`config.mk`:
```
export PLATFORM = ihp-sg13g2
export DESIGN_NAME = instr_fetch_queue
export DESIGN_NICKNAME = d
export VERILOG_FILES = /design/src/rtl/instr_fetch_queue.sv
export SDC_FILE = /design/constraint.sdc
export NUM_CORES = 2
export LEC_CHECK = 0
export BUFFER_PORTS_ARGS = -buffer_cell sg13g2_buf_2
export CORE_UTILIZATION = 55
export DETAILED_ROUTE_END_ITERATION = 7
export PLACE_DENSITY_LB_ADDON = 0.05
export SETUP_SLACK_MARGIN = 0.05
export SLEW_MARGIN = 30
export SYNTH_ARGS = -nofsm -noshare
export SYNTH_HDL_FRONTEND = slang
export SYNTH_SLANG_ARGS = --single-unit
```
`constraint.sdc`:
```
create_clock -name clk -period 1.7 [get_ports clk]
set_clock_uncertainty 0.2 [all_clocks]
set_input_delay 0.255 -clock clk [delete_from_list [all_inputs] [get_ports clk]]
set_output_delay 0.255 -clock clk [all_outputs]
set_load 0.02 [all_outputs]
```
`src/rtl/instr_fetch_queue.sv`:
```
// instr_fetch_queue: trims multi-slot ibus responses and queues them for decode.
// Define FETCHQ_BYPASS_EN to forward a response to decode while the queue is empty.
module instr_fetch_queue #(
  parameter int FETCH_WIDTH = 2,
  parameter int ISSUE_WIDTH = 2,
  parameter int DEPTH       = 8,
  parameter int MAX_OUTST   = 4,
  localparam int IDXW = (FETCH_WIDTH > 1) ? $clog2(FETCH_WIDTH) : 1,
  localparam int DQW  = $clog2(ISSUE_WIDTH + 1)
) (
  input  logic                      clk,
  input  logic                      reset,
  input  logic                      flush,
  input  logic                      inst_ibus_req_fire,
  input  logic                      inst_ibus_data_ok,
  input  logic [32*FETCH_WIDTH-1:0] inst_ibus_data,
  input  logic [IDXW-1:0]           inst_ibus_index,
  input  logic [31:0]               pc_line,
  input  logic                      tlb_ex_in,
  input  logic [FETCH_WIDTH-1:0]    pred_taken,
  input  logic [32*FETCH_WIDTH-1:0] pred_target,
  output logic                      ibus_allow,
  output logic [ISSUE_WIDTH-1:0]    out_en,
  output logic [32*ISSUE_WIDTH-1:0] out_instr,
  output logic [32*ISSUE_WIDTH-1:0] out_pc,
  output logic [ISSUE_WIDTH-1:0]    out_taken,
  output logic [32*ISSUE_WIDTH-1:0] out_target,
  output logic [ISSUE_WIDTH-1:0]    out_exc_adel,
  output logic [ISSUE_WIDTH-1:0]    out_exc_tlb,
  input  logic [DQW-1:0]            deq_cnt
);

  localparam int PW = $clog2(DEPTH);
  localparam int CW = $clog2(DEPTH + 1);
  localparam int OW = $clog2(MAX_OUTST + 1);
  localparam int KW = $clog2(FETCH_WIDTH + 1);

  typedef struct packed {
    logic [31:0] instr;
    logic [31:0] pc;
    logic        taken;
    logic [31:0] target;
    logic        adel;
    logic        tlb;
  } ent_t;

  ent_t          mem_q [DEPTH];
  logic [PW-1:0] head_q;
  logic [PW-1:0] tail_q;
  logic [CW-1:0] count_q;
  logic          ds_q;
  logic [OW-1:0] outst_q;
  logic [OW-1:0] outst_d;
  logic [OW-1:0] drop_q;

  logic                   accept;
  logic                   byp;
  logic                   ds_set;
  logic [FETCH_WIDTH-1:0] kept;
  logic [KW-1:0]          nkept;
  logic [KW-1:0]          pos [FETCH_WIDTH];
  ent_t                   slot [FETCH_WIDTH];
  ent_t                   head_e;
  logic [CW-1:0]          avail;
  logic [CW-1:0]          deq;
  int                     lim;

  assign accept = inst_ibus_data_ok && !flush && (drop_q == '0);
  assign deq    = flush ? '0 : CW'(deq_cnt);

`ifdef FETCHQ_BYPASS_EN
  ent_t comp [FETCH_WIDTH];

  assign byp = accept && (count_q == '0);

  // compact kept slots into issue order for the bypass path
  always_comb begin
    for (int p = 0; p < FETCH_WIDTH; p++) begin
      comp[p] = '0;
    end
    for (int i = 0; i < FETCH_WIDTH; i++) begin
      if (kept[i]) begin
        comp[pos[i]] = slot[i];
      end
    end
  end
`else
  assign byp = 1'b0;
`endif

  // unpack response slots into queue entries
  always_comb begin
    for (int i = 0; i < FETCH_WIDTH; i++) begin
      slot[i].instr  = tlb_ex_in ? 32'd0 : inst_ibus_data[32*i +: 32];
      slot[i].pc     = pc_line + 32'(4 * i);
      slot[i].taken  = !tlb_ex_in && pred_taken[i];
      slot[i].target = tlb_ex_in ? 32'd0 : pred_target[32*i +: 32];
      slot[i].adel   = pc_line[1:0] != 2'b00;
      slot[i].tlb    = tlb_ex_in;
    end
  end

  // trim: start slot, one delay slot after taken, single slot on tlb/ds
  always_comb begin
    kept  = '0;
    nkept = '0;
    lim   = FETCH_WIDTH;
    for (int i = 0; i < FETCH_WIDTH; i++) begin
      pos[i] = nkept;
      if (i >= int'(inst_ibus_index) && i < lim) begin
        kept[i] = 1'b1;
        nkept   = nkept + KW'(1);
        if (tlb_ex_in || ds_q) begin
          lim = i + 1;
        end else if (pred_taken[i] && (i + 2 < lim)) begin
          lim = i + 2;
        end
      end
    end
    ds_set = kept[FETCH_WIDTH-1] && pred_taken[FETCH_WIDTH-1] && !tlb_ex_in;
  end

  // present head entries, or the live response when bypassing
  always_comb begin
    avail        = count_q;
    head_e       = '0;
    out_en       = '0;
    out_instr    = '0;
    out_pc       = '0;
    out_taken    = '0;
    out_target   = '0;
    out_exc_adel = '0;
    out_exc_tlb  = '0;
`ifdef FETCHQ_BYPASS_EN
    if (byp) begin
      avail = CW'(nkept);
    end
`endif
    for (int k = 0; k < ISSUE_WIDTH; k++) begin
      head_e = mem_q[head_q + PW'(k)];
`ifdef FETCHQ_BYPASS_EN
      if (byp) begin
        head_e = (k < FETCH_WIDTH) ? comp[k % FETCH_WIDTH] : '0;
      end
`endif
      if (CW'(k) < avail) begin
        out_en[k]              = 1'b1;
        out_instr[32*k +: 32]  = head_e.instr;
        out_pc[32*k +: 32]     = head_e.pc;
        out_taken[k]           = head_e.taken;
        out_target[32*k +: 32] = head_e.target;
        out_exc_adel[k]        = head_e.adel;
        out_exc_tlb[k]         = head_e.tlb;
      end
    end
  end

  // request only while every outstanding response still fits
  always_comb begin
    ibus_allow = (int'(count_q) + int'(outst_q) * FETCH_WIDTH
                  + FETCH_WIDTH <= DEPTH)
              && (int'(outst_q) < MAX_OUTST);
  end

  // in-flight request count
  always_comb begin
    outst_d = outst_q;
    if (inst_ibus_req_fire && !inst_ibus_data_ok) begin
      outst_d = outst_q + OW'(1);
    end else if (!inst_ibus_req_fire && inst_ibus_data_ok) begin
      outst_d = outst_q - OW'(1);
    end
  end

  // queue pointers, delay-slot flag and stale-response bookkeeping
  always_ff @(posedge clk or negedge reset) begin
    if (!reset) begin
      head_q  <= '0;
      tail_q  <= '0;
      count_q <= '0;
      ds_q    <= 1'b0;
      outst_q <= '0;
      drop_q  <= '0;
    end else begin
      outst_q <= outst_d;
      if (flush) begin
        head_q  <= '0;
        tail_q  <= '0;
        count_q <= '0;
        ds_q    <= 1'b0;
        drop_q  <= outst_d;
      end else begin
        head_q  <= head_q + PW'(deq);
        count_q <= count_q + (accept ? CW'(nkept) : '0) - deq;
        if (accept) begin
          tail_q <= tail_q + PW'(nkept);
          ds_q   <= ds_set;
        end
        if (inst_ibus_data_ok && drop_q != '0) begin
          drop_q <= drop_q - OW'(1);
        end
      end
    end
  end

  // write surviving slots at the tail, skipping ones popped by bypass
  always_ff @(posedge clk) begin
    for (int i = 0; i < FETCH_WIDTH; i++) begin
      if (accept && kept[i] && !(byp && CW'(pos[i]) < deq)) begin
        mem_q[tail_q + PW'(pos[i])] <= slot[i];
      end
    end
  end

  // decode must never pop more entries than it was shown
  always_ff @(posedge clk) begin
    if (reset) begin
      assert (CW'(deq_cnt) <= avail);
    end
  end

endmodule

```
---- After elaboration in Yosys (flattened, before gate mapping) ----
Memories as Yosys holds them, arrays and structs flattened.
Index checks and enable logic that the tools add are counted.
word-level totals
  flip-flop bits (word level) ............. 17
  bits in latches ......................... 0
  memory bits (writable) .................. 792
  ROM bits ................................ 0
  input bits .............................. 171
  output and inout port bits .............. 201
  logic and storage cells ................. 88
  memories ................................ 1
operators by class
  add/sub/neg operators ................... 13
  $mul .................................... 0
  div/mod/pow operators ................... 0
  order comparisons ....................... 6
  equal/unequal tests ..................... 0
  shifts and indexed selects .............. 0
  mux-type cells .......................... 40
  bitwise logic cells ..................... 0
  reductions and logical operators ........ 22
memory list
  memory  depth  width  rd ports  clocked after memory_dff  wr ports  line  text
  mem_q   8      99     2         0                         2         47    ent_t mem_q [DEPTH];
operators with widths
  operator                 count
  $mux W32                 10
  $add A32 B3 Y32 const B  1
  $lt A2 B32 Y1 const A    1
  $mux W3                  7
  $mux W1                  17
  $logic_and A1 B1 Y1      12
  $mux W2                  5
  $add A3 B2 Y3            3
  $lt A1 B4 Y1 const A     2
  $add A3 B1 Y3 const B    2
  $add A5 B2 Y6 const B    1
  $le A6 B4 Y1 const B     1
  $reduce_bool A2 Y1       3
  $sub A3 B1 Y3 const B    2
  $add A4 B4 Y5            1
  $add A4 B2 Y4            1
  $logic_not A1 Y1         4
  $mux W4                  1
  $sub A4 B2 Y4            1
  $logic_not A3 Y1         1
  $lt A3 B3 Y1 const B     1
  $reduce_bool A3 Y1       1
  $add A2 B1 Y2 const B    1
  $ge A1 B1 Y1 const A     1
  $logic_or A1 B1 Y1       1

---- Depth between registers and ports, before layout ----
  depth after elaboration ................. 9
  depth in mapped cells ................... 13
  mapped depth without buffers ............ 6

---- Worst setup path after synthesis ----
OpenSTA, ideal clock, no wires.
  path type ............................... input-to-reg
  from .................................... input pc_line[5]
  to ...................................... memory mem_q[1][66] (netlist name)
  setup time .............................. 134 ps
  arrival ................................. 1,477 ps
  required time ........................... 1,366 ps
  path slack .............................. -111 ps
  stages on the path ...................... 11
  path buffers ............................ 5
  cell sequence ........................... buf_8 -> and4_1 -> buf_8 -> buf_16 -> nand4_1 -> nor4_2 -> and3_2 -> buf_8 -> and3_2 -> buf_8 -> a221oi_1
RTL lines
  item             line  text
  start, declared  18    input logic [31:0] pc_line,
  end, declared    47

---- Worst setup path after layout ----
  from .................................... register head_q[0]
  to ...................................... output out_instr[19]
on the way
  cells in the longest elaborated chain, start to end .. 2
ends and longest elaborated chain
  item                    line  text
  start, declared         48    logic [PW-1:0] head_q;
  start signal, assigned  193   head_q <= head_q + PW'(deq);
  $mem_v2 Z8 W99          n/a
  $mux W32                146   if (CW'(k) < avail) begin
  end, declared           24    output logic [32*ISSUE_WIDTH-1:0] out_instr,
No other way between the ends.

==> flow_metrics.env <==
export IMPL_status="finished, violations left"
export IMPL_violations="max-fanout violations, negative setup slack"
export IMPL_yosysWarnings=1
export IMPL_synth_cell_types=38
export IMPL_grt_usage_pct=18.1
export IMPL_p_leak_nw=3630
export IMPL_wl_per_cell_um=40.8
export IMPL_drt_total_wl_mm=305
export IMPL_worstSetupPathType="register to output pin"
export IMPL_synth_flop_cell="dfrbpq_1"
export IMPL_reg2reg_to="mem_q[7][69]"
export IMPL_synth_xor_area_share_pct=0.262
export IMPL_ys_ff_latch=809
export IMPL_synth_avg_cell_area_um2=17.8
export IMPL_crit_path_top_delay_cell="dfrbpq_2"
export IMPL_period_share_pct=123
export IMPL_die_area_um2=201000
export IMPL_hold_start="mem_q[6][91]"
export IMPL_grt_first_pass_wirelength_mm=418
export IMPL_place_hpwl_mm=215
export IMPL_syn2layout_area_growth_pct=47.0
export IMPL_synth_compound_area_share_pct=20.2
export IMPL_rows=109
export IMPL_pin_count=372
export IMPL_globalplace_congestion=0.518
export IMPL_path_clk_slew_ns=0.03
export IMPL_multi_input_area_um2=47200
export IMPL_start_util_pct=55.3
export IMPL_synth_cells=5302
export IMPL_synth_seq_area_share_pct=42.1
export IMPL_dp_cells=6928
export IMPL_setup_ws_ns=-0.383
export IMPL_tightestPinTransition_ns=0.326
export IMPL_grt_metal4_usage_pct=1.25
export IMPL_rr_worst_depth=12
export IMPL_fin_nets=7632
export IMPL_taps=0
export IMPL_final_cells=7471
export IMPL_p_int_mw=55.4
export IMPL_grtUsagemetal2_pct=42.6
export IMPL_drtIter0Drc=5267
export IMPL_power_per_cell_area_nw_per_um2=537
export IMPL_synth_simple_area_share_pct=11.3
export IMPL_rsz0062_at_grt="true"
export IMPL_seqCellArea_um2=39700
export IMPL_switching_share_pct=25.5
export IMPL_startpoint_type="register"
export IMPL_numCtsBuffers=119
export IMPL_cts_sinks=809
export IMPL_r2r_start="ds_q"
export IMPL_insertion_delay_ns=0.37
export IMPL_die_x_um=449
export IMPL_worstHoldEndpoint="mem_q[6][91]"
export IMPL_grt_antenna_before_repair=0
export IMPL_place_ws_ns=-0.374
export IMPL_cts_root_buffer="buf_16"
export IMPL_max_vdd_ir_drop_uv=27800
export IMPL_holdCritPathClass="register to register"
export IMPL_vias=53300
export IMPL_drtAntennaViolNets=0
export IMPL_slowest_delay_ns=0.29
export IMPL_sequentialPowerShare_pct=43.8
export IMPL_drv_cap=0
export IMPL_min_period_ns=2.08
export IMPL_hold_depth=2
export IMPL_layout_drive_gt1_share_pct=29.0
export IMPL_nFillCells=5807
export IMPL_relSlewSlack_pct=87.0
export IMPL_pwr_share_clk_pct=23.2
export IMPL_top_usage_layer="Metal2"
export IMPL_synth_comb_area_leader="compound AO/OA/AOI/OAI gates"
export IMPL_hold_violations=0
export IMPL_crit_fanout=7
export IMPL_finalSetupViolCount=488
export IMPL_drv_fanout=1
export IMPL_ctsLongestPathBuffers=3
export IMPL_combPwrFrac_pct=33.1
export IMPL_cts_tree="built"
export IMPL_syn_area_um2=94100
export IMPL_p_sw_mw=18.9
export IMPL_fmax_mhz=480
export IMPL_drc=0
export IMPL_rrSetupSlack_ns=-0.11
export IMPL_port_buffer_count=371
export IMPL_die_h_um=449
export IMPL_metal3_usage_pct=29.5
export IMPL_crit_path_end_kind="output pin"
export IMPL_drt_first_pass_iters=5
export IMPL_diodes=0
export IMPL_final_max_slew_viol_count=0
export IMPL_critPathArrivalTime_ns=1.63
export IMPL_viasPerCell=7.14
export IMPL_grt_max_degree=17
export IMPL_core_um2=170000
export IMPL_overflow=0
export IMPL_synthMuxAreaShare_pct=15.7
export IMPL_first_global_vias=50200
export IMPL_required_ns=1.24
export IMPL_crit_chain="buf_4 -> buf_8 -> buf_16 -> buf_16 -> buf_4 -> mux4_1 -> nand2_1 -> a21oi_2 -> buf_2"
export IMPL_h_tree_depth=4
-- worst max-delay path by stage --
stage / startpoint / to / slack, ns / cells after the start
after global routing: head_q[0] / out_target[51] / -0.51 / 9
after CTS: head_q[1] / out_pc[39] / -0.43 / 8
after floorplan: pc_line[3] / mem_q[3][66] / -0.06 / 11
after global placement: pc_line[4] / mem_q[4][48] / -0.32 / 11
after detailed placement: inst_ibus_index / mem_q[0][86] / -0.37 / 11
final: head_q[0] / out_instr[19] / -0.38 / 9
-- layout by cell type (no fill, tap or decap), types with 46 or more instances in the layout --
master         count
dfrbpq_1         797
a21oi_1           86
nand2_1          500
mux2_1            46
buf_16           458
a22oi_1          564
buf_2            395
nand2b_1         160
buf_8            567
buf_4            121
o21ai_1          793
a21oi_2          182
buf_1            474
dlygate4sd3_1    152
nand2_2          311
mux4_1           366
nor2_1           201
nor2_2            66
a221oi_1         217
inv_1             52
tiehi            792
-- power groups by stage --
| stage | Clock (mW) | Sequential [mW] | Combinational (mW) |
|---|---|---|---|
| 3_5_place_dp | 0 | 32.5 | 17.3 |
| 5_1_grt | 17.8 | 32.7 | 25.7 |
| 4_1_cts | 17.1 | 32.3 | 21.3 |
| 2_1_floorplan | 0 | 31.7 | 10.7 |
| 6_report | 17.2 | 32.5 | 24.6 |
| 3_3_place_gp | 0 | 32.3 | 17.1 |
-- layout make-up --
class / instances / area share, %
inverters: 59 / 0.250
tie cells: 792 / 4.15
clock inverters: 1 / 0.00393
clock buffers: 130 / 4.26
repair buffers: 2037 / 28.6
multi-input cells: 3643 / 34.1
flip-flops and latches: 809 / 28.7
-- through the flow --
| step | hold slack [ns] | utilization, % | cell area [um^2] | total power [mW] | setup TNS [ns] |
|---|---|---|---|---|---|
| 2_1_floorplan | 0.0700 | - | 100000 | 42.4 | -0.546 |
| 3_3_place_gp | 0.0813 | 66.1 | 113000 | 49.4 | -152.46 |
| 3_5_place_dp | 0.0889 | 66.1 | 113000 | 49.8 | -169.21 |
| 4_1_cts | 0.00735 | 76.1 | 130000 | 70.7 | -67.72 |
| 5_1_grt | 0.0326 | 81.3 | 138000 | 76.2 | -131.92 |
| 6_report | 0.0935 | 81.3 | 138000 | 74.3 | -64.07 |
-- registers in the layout, indices dropped and copies added, names as in the netlist --
name     count
avail        4
drop_q       3
ds_q         1
head_q       3
mem_q      792
outst_q      3
tail_q       3
-- cells in the mapped netlist, types with 7 or more instances --
library cell  number  share of area, %
a21o_1            10              0.13
a21oi_1          268               2.6
a221oi_1         217               3.3
a22oi_1          564               6.5
and2_1            19              0.18
buf_1            331               2.6
buf_16             7              0.34
buf_2            176               1.7
buf_4            154               2.4
buf_8            122               3.1
dfrbpq_1         809                42
inv_1             54              0.31
mux2_1            46              0.89
mux4_1           366                15
nand2_1          807               6.2
nand2b_1         163               1.6
nand3_1           16              0.15
nand4_1           14              0.16
nor2_1           264               2.0
nor2b_1           18              0.17
nor3_1            12              0.12
nor3_2             8              0.14
nor4_1             8             0.093
o21ai_1          793               7.6
or2_1              7             0.067
xnor2_1           14              0.22
-- cells by family (layout without fill, tap and decap cells) --
kind of cell / count (synthesis) / in the layout
XOR/XNOR: 17 / 17
other: 1 / 792
buffers and inverters: 849 / 2227
flip-flops: 809 / 809
AND/OR/NAND/NOR: 1362 / 1362
AO/OA/AOI/OAI: 1852 / 1852
multiplexers: 412 / 412
-- timing repair --
item	in CTS	in global routing
hold endpoints to repair	579	0
hold buffers	152	0
endpoints found under the setup margin	933	991
setup buffers	113	170
gates resized for setup	839	824
pin swaps	160	271
-- worst max-delay path, delay by kind of cell, from the launching register on --
family | cells | cell delay, ns
multiplexers | 1 | 0.22
AO/OA/AOI/OAI | 1 | 0.09
flip-flops | 1 | 0.29
AND/OR/NAND/NOR | 1 | 0.08
buffers and inverters | 6 | 0.59
-- per-layer routing --
layer / routed length [um] / vias to the layer above
Metal1: - / 24100
Metal5: 497 / -
Metal3: 134000 / 3298
Metal2: 144000 / 25800
Metal4: 26400 / 59
Note: power is estimated with default switching activity, not from simulation.
